File: src/rtl/btb_update_ctrl.sv
// BTB write-side controller: detects mispredicts, redirects fetch, queues corrected entries
// and drains them one per cycle into the BTB write port. Optional counters: BTB_UPD_STATS_EN.
module btb_update_ctrl #(
    parameter int TAG   = 27,
    parameter int PC    = 32,
    parameter int DEPTH = 4
) (
    input  logic               clk_in,
    input  logic               rst_n_in,
    input  logic               res_valid_in,
    output logic               res_ready_out,
    input  logic [PC-1:0]      res_pc_in,
    input  logic               res_taken_in,
    input  logic [PC-1:0]      res_target_in,
    input  logic [PC-1:0]      pred_target_in,
    output logic               redirect_out,
    output logic [PC-1:0]      redirect_pc_out,
    input  logic               wr_stall_in,
    output logic               update_out,
    output logic [PC-TAG-1:0]  index_out,
`ifdef BTB_UPD_STATS_EN
    output logic [31:0]        resolved_cnt_out,
    output logic [31:0]        mispred_cnt_out,
`endif
    output logic [PC-1:0]      new_pc_out
);

    localparam int IW = PC - TAG;
    localparam int PW = $clog2(DEPTH);
    localparam logic [PW:0] CNT_FULL = (PW+1)'(DEPTH);

    logic [IW-1:0] r_q_idx [DEPTH];
    logic [PC-1:0] r_q_pc  [DEPTH];
    logic [PW-1:0] r_wr_ptr;
    logic [PW-1:0] r_rd_ptr;
    logic [PW:0]   r_count;

    logic [PC-1:0] r_redirect_pc;
    logic          r_redirect;
    logic          r_update;
    logic [IW-1:0] r_index;
    logic [PC-1:0] r_new_pc;

    logic [PC-1:0] w_next;
    logic [IW-1:0] w_idx;
    logic [PW-1:0] w_young_ptr;
    logic          w_accept;
    logic          w_mispred;
    logic          w_pop;
    logic          w_coal;
    logic          w_push;

    assign res_ready_out = (r_count != CNT_FULL);
    assign w_accept      = res_valid_in & res_ready_out;
    assign w_next        = res_taken_in ? res_target_in : (res_pc_in + PC'(4));
    assign w_mispred     = (w_next != pred_target_in);
    assign w_idx         = res_pc_in[PC-TAG+1:2];
    assign w_pop         = (r_count != '0) & ~wr_stall_in;
    assign w_young_ptr   = r_wr_ptr - PW'(1);

    // The youngest entry is only off-limits when it is also the head being popped now.
    assign w_coal = w_accept & w_mispred & (r_count != '0)
                  & (r_q_idx[w_young_ptr] == w_idx)
                  & ~(w_pop & (r_count == (PW+1)'(1)));
    assign w_push = w_accept & w_mispred & ~w_coal;

    always_ff @(posedge clk_in) begin
        if (w_coal)
            r_q_pc[w_young_ptr] <= w_next;
        if (w_push) begin
            r_q_idx[r_wr_ptr] <= w_idx;
            r_q_pc[r_wr_ptr]  <= w_next;
        end
    end

    always_ff @(posedge clk_in or negedge rst_n_in) begin
        if (!rst_n_in) begin
            r_wr_ptr      <= '0;
            r_rd_ptr      <= '0;
            r_count       <= '0;
            r_redirect    <= 1'b0;
            r_redirect_pc <= '0;
            r_update      <= 1'b0;
            r_index       <= '0;
            r_new_pc      <= '0;
        end else begin
            r_redirect <= w_accept & w_mispred;
            if (w_accept & w_mispred)
                r_redirect_pc <= w_next;
            r_update <= w_pop;
            if (w_pop) begin
                r_index  <= r_q_idx[r_rd_ptr];
                r_new_pc <= r_q_pc[r_rd_ptr];
                r_rd_ptr <= r_rd_ptr + PW'(1);
            end
            if (w_push)
                r_wr_ptr <= r_wr_ptr + PW'(1);
            r_count <= r_count + (PW+1)'(w_push) - (PW+1)'(w_pop);
        end
    end

`ifdef BTB_UPD_STATS_EN
    logic [31:0] r_resolved_cnt;
    logic [31:0] r_mispred_cnt;

    always_ff @(posedge clk_in or negedge rst_n_in) begin
        if (!rst_n_in) begin
            r_resolved_cnt <= '0;
            r_mispred_cnt  <= '0;
        end else if (w_accept) begin
            r_resolved_cnt <= r_resolved_cnt + 32'd1;
            if (w_mispred)
                r_mispred_cnt <= r_mispred_cnt + 32'd1;
        end
    end

    assign resolved_cnt_out = r_resolved_cnt;
    assign mispred_cnt_out  = r_mispred_cnt;
`endif

    assign redirect_out    = r_redirect;
    assign redirect_pc_out = r_redirect_pc;
    assign update_out      = r_update;
    assign index_out       = r_index;
    assign new_pc_out      = r_new_pc;

endmodule

File: config.mk
export PLATFORM = ihp-sg13g2
export DESIGN_NAME = btb_update_ctrl
export DESIGN_NICKNAME = d
export VERILOG_FILES = /design/src/rtl/btb_update_ctrl.sv
export SDC_FILE = /design/constraint.sdc
export NUM_CORES = 1
export LEC_CHECK = 0
export BUFFER_PORTS_ARGS = -buffer_cell sg13g2_buf_2
export CAP_MARGIN = 20
export CELL_PAD_IN_SITES_DETAIL_PLACEMENT = 1
export CELL_PAD_IN_SITES_GLOBAL_PLACEMENT = 2
export CORE_MARGIN = 20
export CORE_UTILIZATION = 45
export CTS_CLUSTER_DIAMETER = 50
export DETAILED_ROUTE_END_ITERATION = 12
export PLACE_DENSITY_LB_ADDON = 0.1
export SYNTH_ARGS = -nofsm -noshare
export SYNTH_HDL_FRONTEND = slang
export SYNTH_SLANG_ARGS = --single-unit
File: constraint.sdc
create_clock -name clk_in -period 3.58 [get_ports clk_in]
set_input_delay 0.358 -clock clk_in [delete_from_list [all_inputs] [get_ports clk_in]]
set_output_delay 0.358 -clock clk_in [all_outputs]
set_load 0.01 [all_outputs]
## Word-level counts from Yosys, hierarchy flattened

Memory sizes are Yosys's and may differ from the RTL's. A register that Yosys moved wholly into a read port is not among the register bits.
Cells that the tools add are included.
Widths: inputs -> output; s select.

- Register bits after elaboration: 41
- Bits in writable memories: 148
- Output and inout port bits: 72
- Logic and storage cells: 41
- Memories kept: 2

Memories:

| name | words | bits a word | rd ports | clocked after Yosys merged registers in | wr ports | RTL line | RTL |
|---|---|---|---|---|---|---|---|
| r_q_pc | 4 | 32 | 1 | 1 | 1 | 33 | `logic [PC-1:0] r_q_pc [DEPTH];` |
| r_q_idx | 4 | 5 | 2 | 1 | 1 | 32 | `logic [IW-1:0] r_q_idx [DEPTH];` |

- Add/subtract/negate cells: 6
- Eq/ne operators: 4
- Mux-type cells: 8
- Bitwise operators: 11
- Reductions and logical operators: 4

Operators by type and width:

| kind | number |
|---|---|
| $mux 32 | 2 |
| $add 32x3->32 const B | 1 |
| $ne 32x32->1 | 1 |
| $reduce_or 32->1 | 1 |
| $and 1x1->1 | 8 |
| $eq 5x5->1 | 1 |
| $mux 1 | 5 |
| $add 2x1->2 const B | 2 |
| $add 3x1->3 | 1 |
| $eq 3x1->1 const B | 1 |
| $ne 3x3->1 const B | 1 |
| $not 1->1 | 3 |
| $reduce_bool 3->1 | 1 |
| $sub 3x1->3 | 1 |
| $logic_not 1->1 | 2 |
| $mux 2 | 1 |
| $sub 2x1->2 const B | 1 |

## Logic depth before layout (Yosys ltp)

Gate-level depths: netlist (run 1).

- Depth after elaboration: 13
- Depth in mapped cells: 17
- Depth with buffers taken out: 10

## Least setup slack after synthesis (run 1)

No wires, ideal clock.

- Path type: input to register
- Start point: input port res_pc_in[4]
- End point: memory r_q_pc[0][10]
- Data arrival time: 2.346 ns
- Slack: 1.111 ns
- Cell stages on the path: 15
- Path buffers: 5
- Cells stage by stage: buf_8 -> nand4_1 -> buf_2 -> nor4_2 -> mux2_1 -> a21o_1 -> nor4_1 -> nand4_1 -> nor4_2 -> nor2_1 -> buf_4 -> nand3_1 -> buf_4 -> buf_8 -> mux2_1

- Word-level cells in the longest chain between the ends: 13

Ends and longest elaborated chain:

| item | RTL line | RTL |
|---|---|---|
| from (decl) | 12 | `input logic [PC-1:0] res_pc_in,` |
| $add 32x3->32 | 55 | `assign w_next = res_taken_in ? res_target_in : (res_pc_in + PC'(4));` |
| $mux 32 | 55 |  |
| $ne 32x32->1 | 56 | `assign w_mispred = (w_next != pred_target_in);` |
| $and 1x1->1 | 62, 65 |  |
| $and 1x1->1 | 62 | `assign w_coal = w_accept & w_mispred & (r_count != '0)` |
| $and 1x1->1 | 63 | `& (r_q_idx[w_young_ptr] == w_idx)` |
| $and 1x1->1 | 64 | `& ~(w_pop & (r_count == (PW+1)'(1)));` |
| $not 1->1 | 65 | `assign w_push = w_accept & w_mispred & ~w_coal;` |
| $and 1x1->1 | 65 |  |
| $mux 1 | 70 | `if (w_push) begin` |
| $mux 1 (implied by the code) | 72 | `r_q_pc[r_wr_ptr] <= w_next;` |
| $reduce_or 32->1 (no source line) | - |  |
| $mux 2 (no source line) / $mux 1 (equally long branches) | - |  |
| to (decl) | 33 |  |

Parallel ways exist; a longest one is shown, timed or not.

## Worst setup path in the final report (run 1)

- Start point: input port res_pc_in[5]
- End point: memory r_q_pc[1][27]

The elaborated chain is that of the path after synthesis.

==> summary.md, run 1 <==
| Metric | Value |
|---|---|
| Maximum root-to-sink buffer count | `3` |
| Crit path capture type | `flip-flop` |
| Post-CTS sizing | `0` |
| Most common cell after layout, fill and taps aside | `dfrbpq_1` |
| Port buffer count | `between 150 and 200` |
| Chip height | `roughly 260 um` |
| Initial Util | `0.456` |
| PD cells | `between 400 and 500 nW/um^2` |
| Gr usage total | `0.0985` |
| Worst endpoint data arrival time | `~3.2 ns` |
| Worst-skew pair later-pin latency | `0.30 ns` |
| I/O pin count | `between 150 and 200` |
| Number of hold buffers added after cts | `0` |
| Top cell type's share of synthesized area | `0.499` |
| Status | `finished clean` |
| Worst-Margin Slew | `0.741 ns` |
| Yosys warnings | `1` |
| Buffers & Inverters on Critical Path | `6` |
| Number of global-route vias before repair | `9685` |
| Initial drt markers | `roughly 430` |
| Final WL | `a little over 50000 um` |
| Layout cell share with drive strength beyond 1 | `0.180` |
| WP data required | `about 3.8 ns` |
| Min-delay src | `res_pc_in[2]` |
| Post-Syn Area per Cell | `21.7 um^2` |
| Most Frequent Cell on Critical Path | `buf_1` |
| VDD IR max | `between 6000 and 7000 uV` |
| Minimum clock period | `3.07 ns` |
| CP Launch Type | `input pin` |
| Final RePlAce weighted congestion | `between 0.5 and 0.6` |
| Max-fanout violation count | `0` |
| # Post-CTS Setup Buffers | `0` |
| Type of the tightest min-delay check | `input pin to flip-flop` |
| CTS HTree Levels | `3` |
| First-pass GRT wire length | `between 70000 and 80000 um` |
| # rows | `58` |
| DRT antenna net count | `0` |
| Post-Syn Instances | `about 1000` |
| DRC violation count after routing | `0` |
| Seq cells post-synth | `approximately 230` |
| Storage element area | `roughly 11000 um^2` |
| CTS Root Cell | `buf_8` |
| Initial antenna violation count | `0` |
| Slew Limit Fails | `0` |
| CP Launch Point | `res_pc_in[5]` |
| Total CTS buffers | `46` |
| R2r worst-path depth | `9` |
| Largest stage delay, worst path | `around 0.59 ns` |
| CP Class | `input pin to flip-flop` |
| Reg-to-Reg Start | `r_wr_ptr[1]$_DFFE_PN0P_` |
| Die X | `about 260 um` |
| DP HPWL | `around 42000 um` |
| Fmax | `326 MHz` |
| CP max FO | `8` |
| Period utilisation layout | `0.856` |
| Setup WS pre-CTS | `around 0.13 ns` |
| Max-Cap Viols | `0` |
| Sequential-to-total area share from yosys stat | `0.499` |
| Core area | `about 49000 um^2` |
| Leakage | `approximately 1400 nW` |
| Critical Path Slowest Stage Cell | `nor3_1` |
| Clock Skew | `around 0.010 ns` |
| Largest cells by area after synthesis | `dfrbpq_1 50%, mux2_1 18%, mux4_1 7.2%` |
| Setup TNS | `0 ns` |
| Top delay family on crit path | `simple AND/OR/NAND/NOR gates` |
| Clk slew on worst S/H paths | `0.02 ns` |
| Leading cell types in the layout, fill and taps excluded | `226 x dfrbpq_1, 222 x mux2_1, 181 x buf_2` |
| Cell Area, Synth | `approximately 22000 um^2` |
| Yosys top cell by area | `dfrbpq_1` |
| Via-per-instance ratio | `between 6 and 7` |
| Final setup margin | `slightly above 0.5 ns` |
| Area of the multi-input gates | `roughly 10000 um^2` |
| Area growth syn-to-layout | `21.4%` |
| CP Cell Sequence | `buf_2 -> nand4_1 -> buf_1 -> buf_1 -> nor4_2 -> buf_2 -> buf_1 -> nand4_1 -> nand3b_1 -> a221oi_1 -> a21oi_1 -> nor4_2 -> nor3_1 -> buf_1 -> mux2_1` |
| Per-cell routed wire length | `36.7 um` |
| Fill cells | `slightly below 3000` |
| Congestion Overflow GR | `0` |
| CTS tree | `built` |
| Tap cells | `0` |
| Max_slew headroom | `0.705` |
| Final setup vio count | `0` |
| Via count | `8638` |
| Final Net Count | `approximately 1500` |
| Final hold viol count | `0` |
| WP depth | `15` |
| RSZ-0062 raised after global routing | `no` |
| Yosys cell types | `34` |
| Antenna Cells | `0` |
| DR pass1 iterations | `4` |
| Clock sinks | `226` |
| Largest net degree at the start of global routing | `9` |
| Die Area | `about 69000 um^2` |
| Hold Path Depth | `2` |
==> stage by stage <==
stage / instances / utilization / power [mW] / hold WS, ns / cell area [um^2]
floorplan: 1170 / - / 7.46 / 0.299 / 23200
global placement: 1339 / 0.504 / 8.21 / 0.308 / 24500
detailed placement: 1339 / 0.504 / 8.29 / 0.309 / 24500
CTS: 1409 / 0.553 / 11.3 / 0.265 / 26900
global route: 1409 / 0.553 / 11.6 / 0.261 / 26900
finish: 1409 / 0.553 / 11.2 / 0.295 / 26900
==> cell type report <==
cell class / instances / share of cell area
Sequential cell: 226 / 0.411
Inverter: 24 / 0.00486
Clock inverter: 11 / 0.00276
Multi-Input combinational cell: 676 / 0.371
Tie cell: 148 / 0.0399
Timing Repair Buffer: 265 / 0.0837
Clock buffer: 59 / 0.0865
==> flip-flops by register name, summed over array words and instances (netlist names) <==
| register | count |
|---|---|
| r_q_pc | 128 |
| new_pc_out | 32 |
| redirect_pc_out | 32 |
| r_q_idx | 20 |
| index_out | 5 |
| r_count | 3 |
| r_rd_ptr | 2 |
| r_wr_ptr | 2 |
| redirect_out | 1 |
| update_out | 1 |
==> final timing paths <==
check	slack [ns]	end
worst min register to register	0.31	redirect_pc_out[14]$_DFFE_PN0P_
worst max register to register	0.60	r_q_pc[1][27]$_DFFE_PP_
min in group asynchronous	0.33	index_out[2]$_DFFE_PN0P_
worst min-delay path	0.30	r_q_idx[3][0]$_DFFE_PP_
worst max-delay path	0.51	r_q_pc[1][27]$_DFFE_PP_
max in group asynchronous	2.22	redirect_pc_out[25]$_DFFE_PN0P_
==> worst reg2reg max path: stages (launching register included) <==
cell	delay, ns
dfrbpq_1	0.22
buf_1	0.23
mux4_1	0.31
xnor2_1	0.08
nand4_1	0.16
nor3_1	0.43
a22oi_1	0.18
nor3_1	0.60
buf_1	0.40
mux2_1	0.24
==> where the power goes <==
part           switching [mW]  total [mW]  internal, mW
sequential              0.465        5.47          5.01
clock                   0.887        2.96          2.08
combinational            1.05        2.75          1.70
total                    2.40        11.2          8.78
==> per-layer routing <==
| metal | up-vias | global-route usage | wire, um |
|---|---|---|---|
| Metal1 | 4513 | - | - |
| Metal3 | 100 | 0.162 | 23500 |
| Metal5 | - | 0 | 0 |
| Metal2 | 4025 | 0.238 | 27200 |
| Metal4 | 0 | 0.00164 | 950 |
==> Yosys cell counts <==
| cell | n |
|---|---|
| buf_4 | 7 |
| a221oi_1 | 9 |
| a21o_1 | 5 |
| and2_1 | 10 |
| nor3_1 | 30 |
| tiehi | 1 |
| or3_1 | 3 |
| a21oi_1 | 23 |
| nand2_2 | 2 |
| a22oi_1 | 9 |
| nand3b_1 | 4 |
| buf_2 | 20 |
| nor4_1 | 18 |
| and3_1 | 6 |
| or4_1 | 5 |
| nand4_1 | 21 |
| buf_8 | 12 |
| nand2b_1 | 8 |
| nor2b_1 | 16 |
| dfrbpq_1 | 226 |
| inv_1 | 24 |
| buf_1 | 57 |
| mux4_1 | 42 |
| xor2_1 | 36 |
| o21ai_1 | 40 |
| mux2_1 | 222 |
| nand3_1 | 24 |
| nor4_2 | 4 |
| nor2_1 | 36 |
| and4_1 | 9 |
| and3_2 | 1 |
| nand2_1 | 46 |
| or2_1 | 5 |
| xnor2_1 | 42 |
==> kinds of logic (layout without fill, tap and decap cells) <==
| group | count (synthesis) | after routing | synth area share |
|---|---|---|---|
| buffers and inverters | 120 | 359 | 0.0501 |
| XOR/XNOR | 78 | 78 | 0.0511 |
| AO/OA/AOI/OAI | 86 | 86 | 0.0389 |
| flip-flops | 226 | 226 | 0.499 |
| other | 1 | 148 | 0.000327 |
| multiplexers | 264 | 264 | 0.254 |
| AND/OR/NAND/NOR | 248 | 248 | 0.106 |
Power figures use the tool's default switching activity.
==> inputs of run 2 (changes only) <==
==> constraint.sdc (replaced) <==
create_clock -name clk_in -period 3.58 [get_ports clk_in]
set_input_delay 0 -clock clk_in [delete_from_list [all_inputs] [get_ports clk_in]]
set_output_delay 0 -clock clk_in [all_outputs]
set_load 0.01 [all_outputs]
==> run 2 against run 1 <==
  * Clock skew is 0.0027 ns higher
  * First-iteration DRC count is 1.2% lower
  * Clock power hardly changed
  * Non-clock buffer count is 6 higher
  * Sequential power hardly changed
  * Cell area is 0.34% higher
  * Utilization is 0.19 points higher
  * Worst hold slack worse by 0.25 ns
  * Setup slack worse by 0.081 ns
  * Global-route usage is 0.092 points higher
==> summary.md, run 2 (same netlist as run 1, synthesis figures left out) <==
| Metric | Value |
|---|---|
| Final Util | `0.555 (was 0.553)` |
| PD cells | `415 nW/um^2 (was 416 nW/um^2)` |
| Area growth syn-to-layout | `21.8% (was 21.4%)` |
| Gr usage total | `0.0994 (was 0.0985)` |
| DR pass1 iterations | `5 (was 4)` |
| Final Net Count | `1495 (was 1488)` |
| Initial Util | `0.456 (unchanged)` |
| Minimum clock period | `3.15 ns (was 3.07 ns)` |
| DRC violation count after routing | `0 (unchanged)` |
| Core area | `48600 um^2 (unchanged)` |
| CTS tree | `built (unchanged)` |
| Port buffer count | `172 (unchanged)` |
| Final RePlAce weighted congestion | `0.543 (was 0.545)` |
| RSZ-0062 raised after global routing | `no (unchanged)` |
| Number of flip-flops in the largest register | `128 (unchanged)` |
| Most common cell after layout, fill and taps aside | `dfrbpq_1 (unchanged)` |
| Max-fanout violation count | `0 (unchanged)` |
| Worst endpoint data arrival time | `3.32 ns (was 3.24 ns)` |
| Final WL | `51900 um (was 51700 um)` |
| CP max FO | `8 (unchanged)` |
| Clk slew on worst S/H paths | `0.03 ns (was 0.02 ns)` |
| CP Class | `input pin to flip-flop (unchanged)` |
| CP Launch Type | `input pin (unchanged)` |
| WP data required | `3.76 ns (about the same)` |
| DP HPWL | `41500 um (was 41800 um)` |
| CTS Root Cell | `buf_8 (unchanged)` |
| Logic gate share of total power | `0.248 (was 0.246)` |
| Slew Limit Fails | `0 (unchanged)` |
| Switching Power | `2.41 mW (was 2.40 mW)` |
| Largest net degree at the start of global routing | `9 (unchanged)` |
| Leading cell types in the layout, fill and taps excluded | `226 x dfrbpq_1, 222 x mux2_1, 175 x buf_2 (was 226 x dfrbpq_1, 222 x mux2_1, 181 x buf_2)` |
| Total CTS buffers | `47 (was 46)` |
| Clock sinks | `226 (unchanged)` |
| Final setup vio count | `0 (unchanged)` |
| Max-Cap Viols | `0 (unchanged)` |
| Congestion Overflow GR | `0 (unchanged)` |
| Via-per-instance ratio | `6.22 (was 6.13)` |
| Worst-Margin Slew | `0.543 ns (was 0.741 ns)` |
| Setup TNS | `0 ns (unchanged)` |
| Initial antenna violation count | `0 (unchanged)` |
| Per-cell routed wire length | `36.6 um (was 36.7 um)` |
| Die Area | `68600 um^2 (unchanged)` |
| Initial drt markers | `420 (was 425)` |
| Biggest register | `r_q_pc (unchanged)` |
| Sequential Power Share | `0.487 (was 0.489)` |
| Sw Ratio | `0.215 (about the same)` |
| Layout cell share with drive strength beyond 1 | `0.174 (was 0.180)` |
| First-pass GRT wire length | `77100 um (was 76700 um)` |
| DRT antenna net count | `0 (unchanged)` |
| Fill cells | `2934 (was 2955)` |
| Final hold viol count | `0 (unchanged)` |
| P_int | `8.79 mW (was 8.78 mW)` |
| # rows | `58 (unchanged)` |
| Clk pwr share | `0.265 (about the same)` |
| Post-CTS sizing | `0 (unchanged)` |
| Number of global-route vias before repair | `9762 (was 9685)` |
| Type of the tightest min-delay check | `input pin to flip-flop (unchanged)` |
| Max_slew headroom | `0.783 (was 0.705)` |
| Crit path capture type | `flip-flop (unchanged)` |
| Via count | `8812 (was 8638)` |
| Period utilisation layout | `0.879 (was 0.856)` |
| Antenna Cells | `0 (unchanged)` |
| Clock Skew | `0.0128 ns (was 0.0101 ns)` |
| Die X | `262 um (unchanged)` |
| Chip height | `262 um (unchanged)` |
| Status | `finished clean (unchanged)` |
| Fmax | `318 MHz (was 326 MHz)` |
| VDD IR max | `6590 uV (was 6550 uV)` |
| Maximum root-to-sink buffer count | `3 (unchanged)` |
| I/O pin count | `173 (unchanged)` |
| Worst-skew pair later-pin latency | `0.31 ns (was 0.30 ns)` |
| Leakage | `1430 nW (about the same)` |
| Tap cells | `0 (unchanged)` |
| CTS HTree Levels | `3 (unchanged)` |
## run 2: changes by cell type in the layout (fill, tap and decap cells not counted), sizes merged
cell	delta
dlygate4sd3	+3
inv	+4
buf	+1
## run 2: path summary, 6_finish.rpt
| check | from | cells after the start | slack (ns) | end |
|---|---|---|---|---|
| max | res_pc_in[5] | 16 | 0.43 | r_q_pc[0][28]$_DFFE_PP_ |
| min | res_valid_in | 5 | 0.05 | r_count[1]$_DFF_PN0_ |
| max reg2reg | r_wr_ptr[1]$_DFFE_PN0P_ | 10 | 0.75 | r_q_pc[1][23]$_DFFE_PP_ |
| min reg2reg | redirect_pc_out[11]$_DFFE_PN0P_ | 1 | 0.31 | redirect_pc_out[11]$_DFFE_PN0P_ |
| max in group asynchronous | rst_n_in | 5 | 2.46 | new_pc_out[4]$_DFFE_PN0P_ |
| min in group asynchronous | rst_n_in | 2 | 0.33 | index_out[0]$_DFFE_PN0P_ |
## run 2: per-stage QoR
step	area, um^2	hold slack, ns	power, mW	cells	worst slack [ns]
final	27000	0.0459	11.2	1417	0.433
after global routing	27000	0.0406	11.7	1417	0.198
after CTS	27000	0.0290	11.3	1417	0.456
after detailed placement	24500	0.231	8.29	1342	0.496
after global placement	24500	0.230	8.22	1342	0.596
after floorplan	23200	0.0970	7.46	1170	1.47
## run 2: cell type report
class	count	area, um^2	share of cell area
flip-flops and latches	226	11100	0.410
multi-input cells	676	9980	0.370
repair buffers	271	2330	0.0862
clock buffers	57	2320	0.0861
tie cells	148	1070	0.0398
inverters	24	131	0.00484
clock inverters	15	94.3	0.00349
## run 2: critical path, stage by stage
cell	delay, ns
dlygate4sd3_1	0.34
buf_2	0.11
nand4_1	0.42
nor4_2	0.40
buf_1	0.23
buf_1	0.18
a22oi_1	0.09
nand3b_1	0.14
a221oi_1	0.14
a21oi_1	0.14
nor4_2	0.27
nor2_1	0.19
nand3_1	0.12
buf_8	0.11
buf_1	0.22
mux2_1	0.21
## run 2: routing by layer
metal / global-route usage / routed length [um] / vias up
Metal5: 0 / 0 / -
Metal4: 0 / 951 / 0
Metal3: 0.161 / 23300 / 96
Metal2: 0.246 / 27700 / 4192
Metal1: - / - / 4524
## run 2: repair_timing
action,in CTS,in global routing
hold buffers,3,0
setup buffers,0,0
endpoints found under the hold margin,10,0
## run 2: power groups by stage
stage               clock (mW)  combinational (mW)  sequential, mW
floorplan                    0                2.12            5.35
finish                    2.97                2.78            5.46
CTS                       2.99                2.82            5.48
detailed placement           0                2.79            5.50
global route              3.10                3.00            5.57
global placement             0                2.75            5.47
==> inputs of run 3 (changes only) <==
- MAX_ROUTING_LAYER: unset -> Metal4
- TNS_END_PERCENT: unset -> 1
==> run 3 against run 2 <==
  * Setup slack better by 0.034 ns
  * Cell area stayed put
  * Worst hold slack better by 0.0029 ns
  * Routed wire length hardly changed
  * Clock-buffer cell count stayed put
  * Sequential cell count stayed put
  * Register-to-register slack worse by 0.03 ns
  * Non-clock buffer count stayed put
==> summary.md, run 3 (same netlist as run 1, synthesis figures left out) <==
| Metric | Value |
|---|---|
| Most common cell after layout, fill and taps aside | `dfrbpq_1 (unchanged)` |
| Per-cell routed wire length | `36.6 um (about the same)` |
| Storage element area | `11100 um^2 (unchanged)` |
| CP Launch Type | `input pin (unchanged)` |
| DP HPWL | `41500 um (unchanged)` |
| WP data required | `3.76 ns (about the same)` |
| Power Total | `11.2 mW (about the same)` |
| Critical Path Slowest Stage Cell | `nand4_1 (unchanged)` |
| First-pass GRT wire length | `77100 um (about the same)` |
| Post-CTS sizing | `0 (unchanged)` |
| DR pass1 iterations | `4 (was 5)` |
| Number of global-route vias before repair | `9831 (was 9762)` |
| Final Net Count | `1495 (unchanged)` |
| Min-delay src | `res_valid_in (unchanged)` |
| CP Launch Point | `res_pc_in[5] (unchanged)` |
| Buffers & Inverters on Critical Path | `6 (unchanged)` |
| Crit path capture type | `flip-flop (unchanged)` |
| Final Util | `0.555 (unchanged)` |
| Worst-skew pair later-pin latency | `0.31 ns (about the same)` |
| Via count | `8810 (was 8812)` |
| CTS tree | `built (unchanged)` |
| Clk slew on worst S/H paths | `0.03 ns (about the same)` |
| CTS Root Cell | `buf_8 (unchanged)` |
| Final WL | `51900 um (about the same)` |
| Final hold viol count | `0 (unchanged)` |
| Via-per-instance ratio | `6.22 (about the same)` |
| Tap cells | `0 (unchanged)` |
| Congestion Overflow GR | `0 (unchanged)` |
| Type of the tightest min-delay check | `input pin to flip-flop (unchanged)` |
| Maximum root-to-sink buffer count | `3 (unchanged)` |
| Setup TNS | `0 ns (unchanged)` |
| Leading cell types in the layout, fill and taps excluded | `226 x dfrbpq_1, 222 x mux2_1, 175 x buf_2 (unchanged)` |
| Largest net degree at the start of global routing | `9 (unchanged)` |
| Total CTS buffers | `47 (unchanged)` |
| Fill cells | `2934 (unchanged)` |
| Busiest grt layer | `Metal2 (unchanged)` |
| Largest stage delay, worst path | `0.41 ns (was 0.42 ns)` |
| Fmax | `321 MHz (was 318 MHz)` |
| Port buffer count | `172 (unchanged)` |
| Max-Cap Viols | `0 (unchanged)` |
| Clock sinks | `226 (unchanged)` |
| Biggest register | `r_q_pc (unchanged)` |
| DRC violation count after routing | `0 (unchanged)` |
| Leakage | `1430 nW (unchanged)` |
| Antenna Cells | `0 (unchanged)` |
| GR Util Metal2 | `0.245 (was 0.246)` |
| # rows | `58 (unchanged)` |
| Initial Util | `0.456 (unchanged)` |
| Initial antenna violation count | `0 (unchanged)` |
| Area growth syn-to-layout | `21.8% (unchanged)` |
| Gr usage total | `0.137 (was 0.0994)` |
| Core area | `48600 um^2 (unchanged)` |
| CP Cell Sequence | `dlygate4sd3_1 -> buf_2 -> nand4_1 -> nor4_2 -> buf_1 -> buf_1 -> and2_1 -> a221oi_1 -> and4_1 -> a21oi_1 -> nor4_2 -> nor3_1 -> buf_2 -> buf_1 -> mux2_1 (was dlygate4sd3_1 -> buf_2 -> nand4_1 -> nor4_2 -> buf_1 -> buf_1 -> a22oi_1 -> nand3b_1 -> a221oi_1 -> a21oi_1 -> nor4_2 -> nor2_1 -> nand3_1 -> buf_8 -> buf_1 -> mux2_1)` |
| PD cells | `415 nW/um^2 (about the same)` |
| Top delay family on crit path | `simple AND/OR/NAND/NOR gates (unchanged)` |
| Slew Limit Fails | `0 (unchanged)` |
| RSZ-0062 raised after global routing | `no (unchanged)` |
| Final RePlAce weighted congestion | `0.676 (was 0.543)` |
| Most Frequent Cell on Critical Path | `buf_1 (unchanged)` |
| Hold slack final | `0.0488 ns (was 0.0459 ns)` |
| Die X | `262 um (unchanged)` |
| Reg-to-Reg Start | `r_wr_ptr[1]$_DFFE_PN0P_ (unchanged)` |
| Initial drt markers | `447 (was 420)` |
| Minimum clock period | `3.11 ns (was 3.15 ns)` |
| CP max FO | `8 (unchanged)` |
| Clock Skew | `0.0115 ns (was 0.0128 ns)` |
| Metal4 usage | `0.000315 (was 0)` |
| Global Route Metal3 Usage | `0.161 (about the same)` |
| Max-fanout violation count | `0 (unchanged)` |
| Max_slew headroom | `0.772 (was 0.783)` |
| Final setup margin | `0.467 ns (was 0.433 ns)` |
| Worst-Margin Slew | `0.571 ns (was 0.543 ns)` |
| Final setup vio count | `0 (unchanged)` |
| Area of the multi-input gates | `9980 um^2 (unchanged)` |
| Die Area | `68600 um^2 (unchanged)` |
| Number of flip-flops in the largest register | `128 (unchanged)` |
| Period utilisation layout | `0.870 (was 0.879)` |
| Layout cell share with drive strength beyond 1 | `0.174 (unchanged)` |
| Status | `finished clean (unchanged)` |
| CP Class | `input pin to flip-flop (unchanged)` |
| CTS HTree Levels | `3 (unchanged)` |
| Worst endpoint data arrival time | `3.29 ns (was 3.32 ns)` |
| Chip height | `262 um (unchanged)` |
| Setup WS pre-CTS | `0.496 ns (unchanged)` |
| I/O pin count | `173 (unchanged)` |
| VDD IR max | `6600 uV (was 6590 uV)` |
| DRT antenna net count | `0 (unchanged)` |
## run 3: final cells by class
cell class | instances | area share
inverter | 24 | 0.00484
sequential | 226 | 0.410
timing repair buffer | 271 | 0.0862
tie | 148 | 0.0398
multi-input combinational | 676 | 0.370
clock buffer | 57 | 0.0861
clock inverter | 15 | 0.00349
## run 3: worst paths after layout
| path | to | slack, ns | cells after the start |
|---|---|---|---|
| worst max-delay path | r_q_pc[1][29]$_DFFE_PP_ | 0.47 | 15 |
| worst min-delay path | r_count[1]$_DFF_PN0_ | 0.05 | 5 |
| worst max register to register | r_q_pc[1][29]$_DFFE_PP_ | 0.72 | 10 |
| worst min register to register | redirect_pc_out[11]$_DFFE_PN0P_ | 0.31 | 1 |
| max in group asynchronous | redirect_pc_out[2]$_DFFE_PN0P_ | 2.46 | 5 |
| min in group asynchronous | index_out[0]$_DFFE_PN0P_ | 0.33 | 2 |
## run 3: timing repair
action                                  CTS  global route
setup buffers                             0             0
endpoints found under the hold margin    10             0
endpoints found under the setup margin    0             0
hold buffers                              3             0
## run 3: metal layers
metal,up-vias,wire [um]
Metal5,-,0
Metal4,0,1110
Metal3,107,23300
Metal2,4177,27500
Metal1,4526,-
## run 3: worst min-delay path, cell delays in order
cell and delay, ns:
buf_2 0.07, nand2_1 0.04, nor3_1 0.07, a21oi_1 0.09
o21ai_1 0.05
## run 3: stage by stage
step | instances | cell area (um^2)
2_1_floorplan | 1170 | 23200
3_3_place_gp | 1342 | 24500
3_5_place_dp | 1342 | 24500
4_1_cts | 1417 | 27000
5_1_grt | 1417 | 27000
6_report | 1417 | 27000
## run 3: power breakdown
part | switching, mW | internal (mW)
logic | 1.06 | 1.71
clock network | 0.890 | 2.08
registers | 0.453 | 5.01
total | 2.41 | 8.79
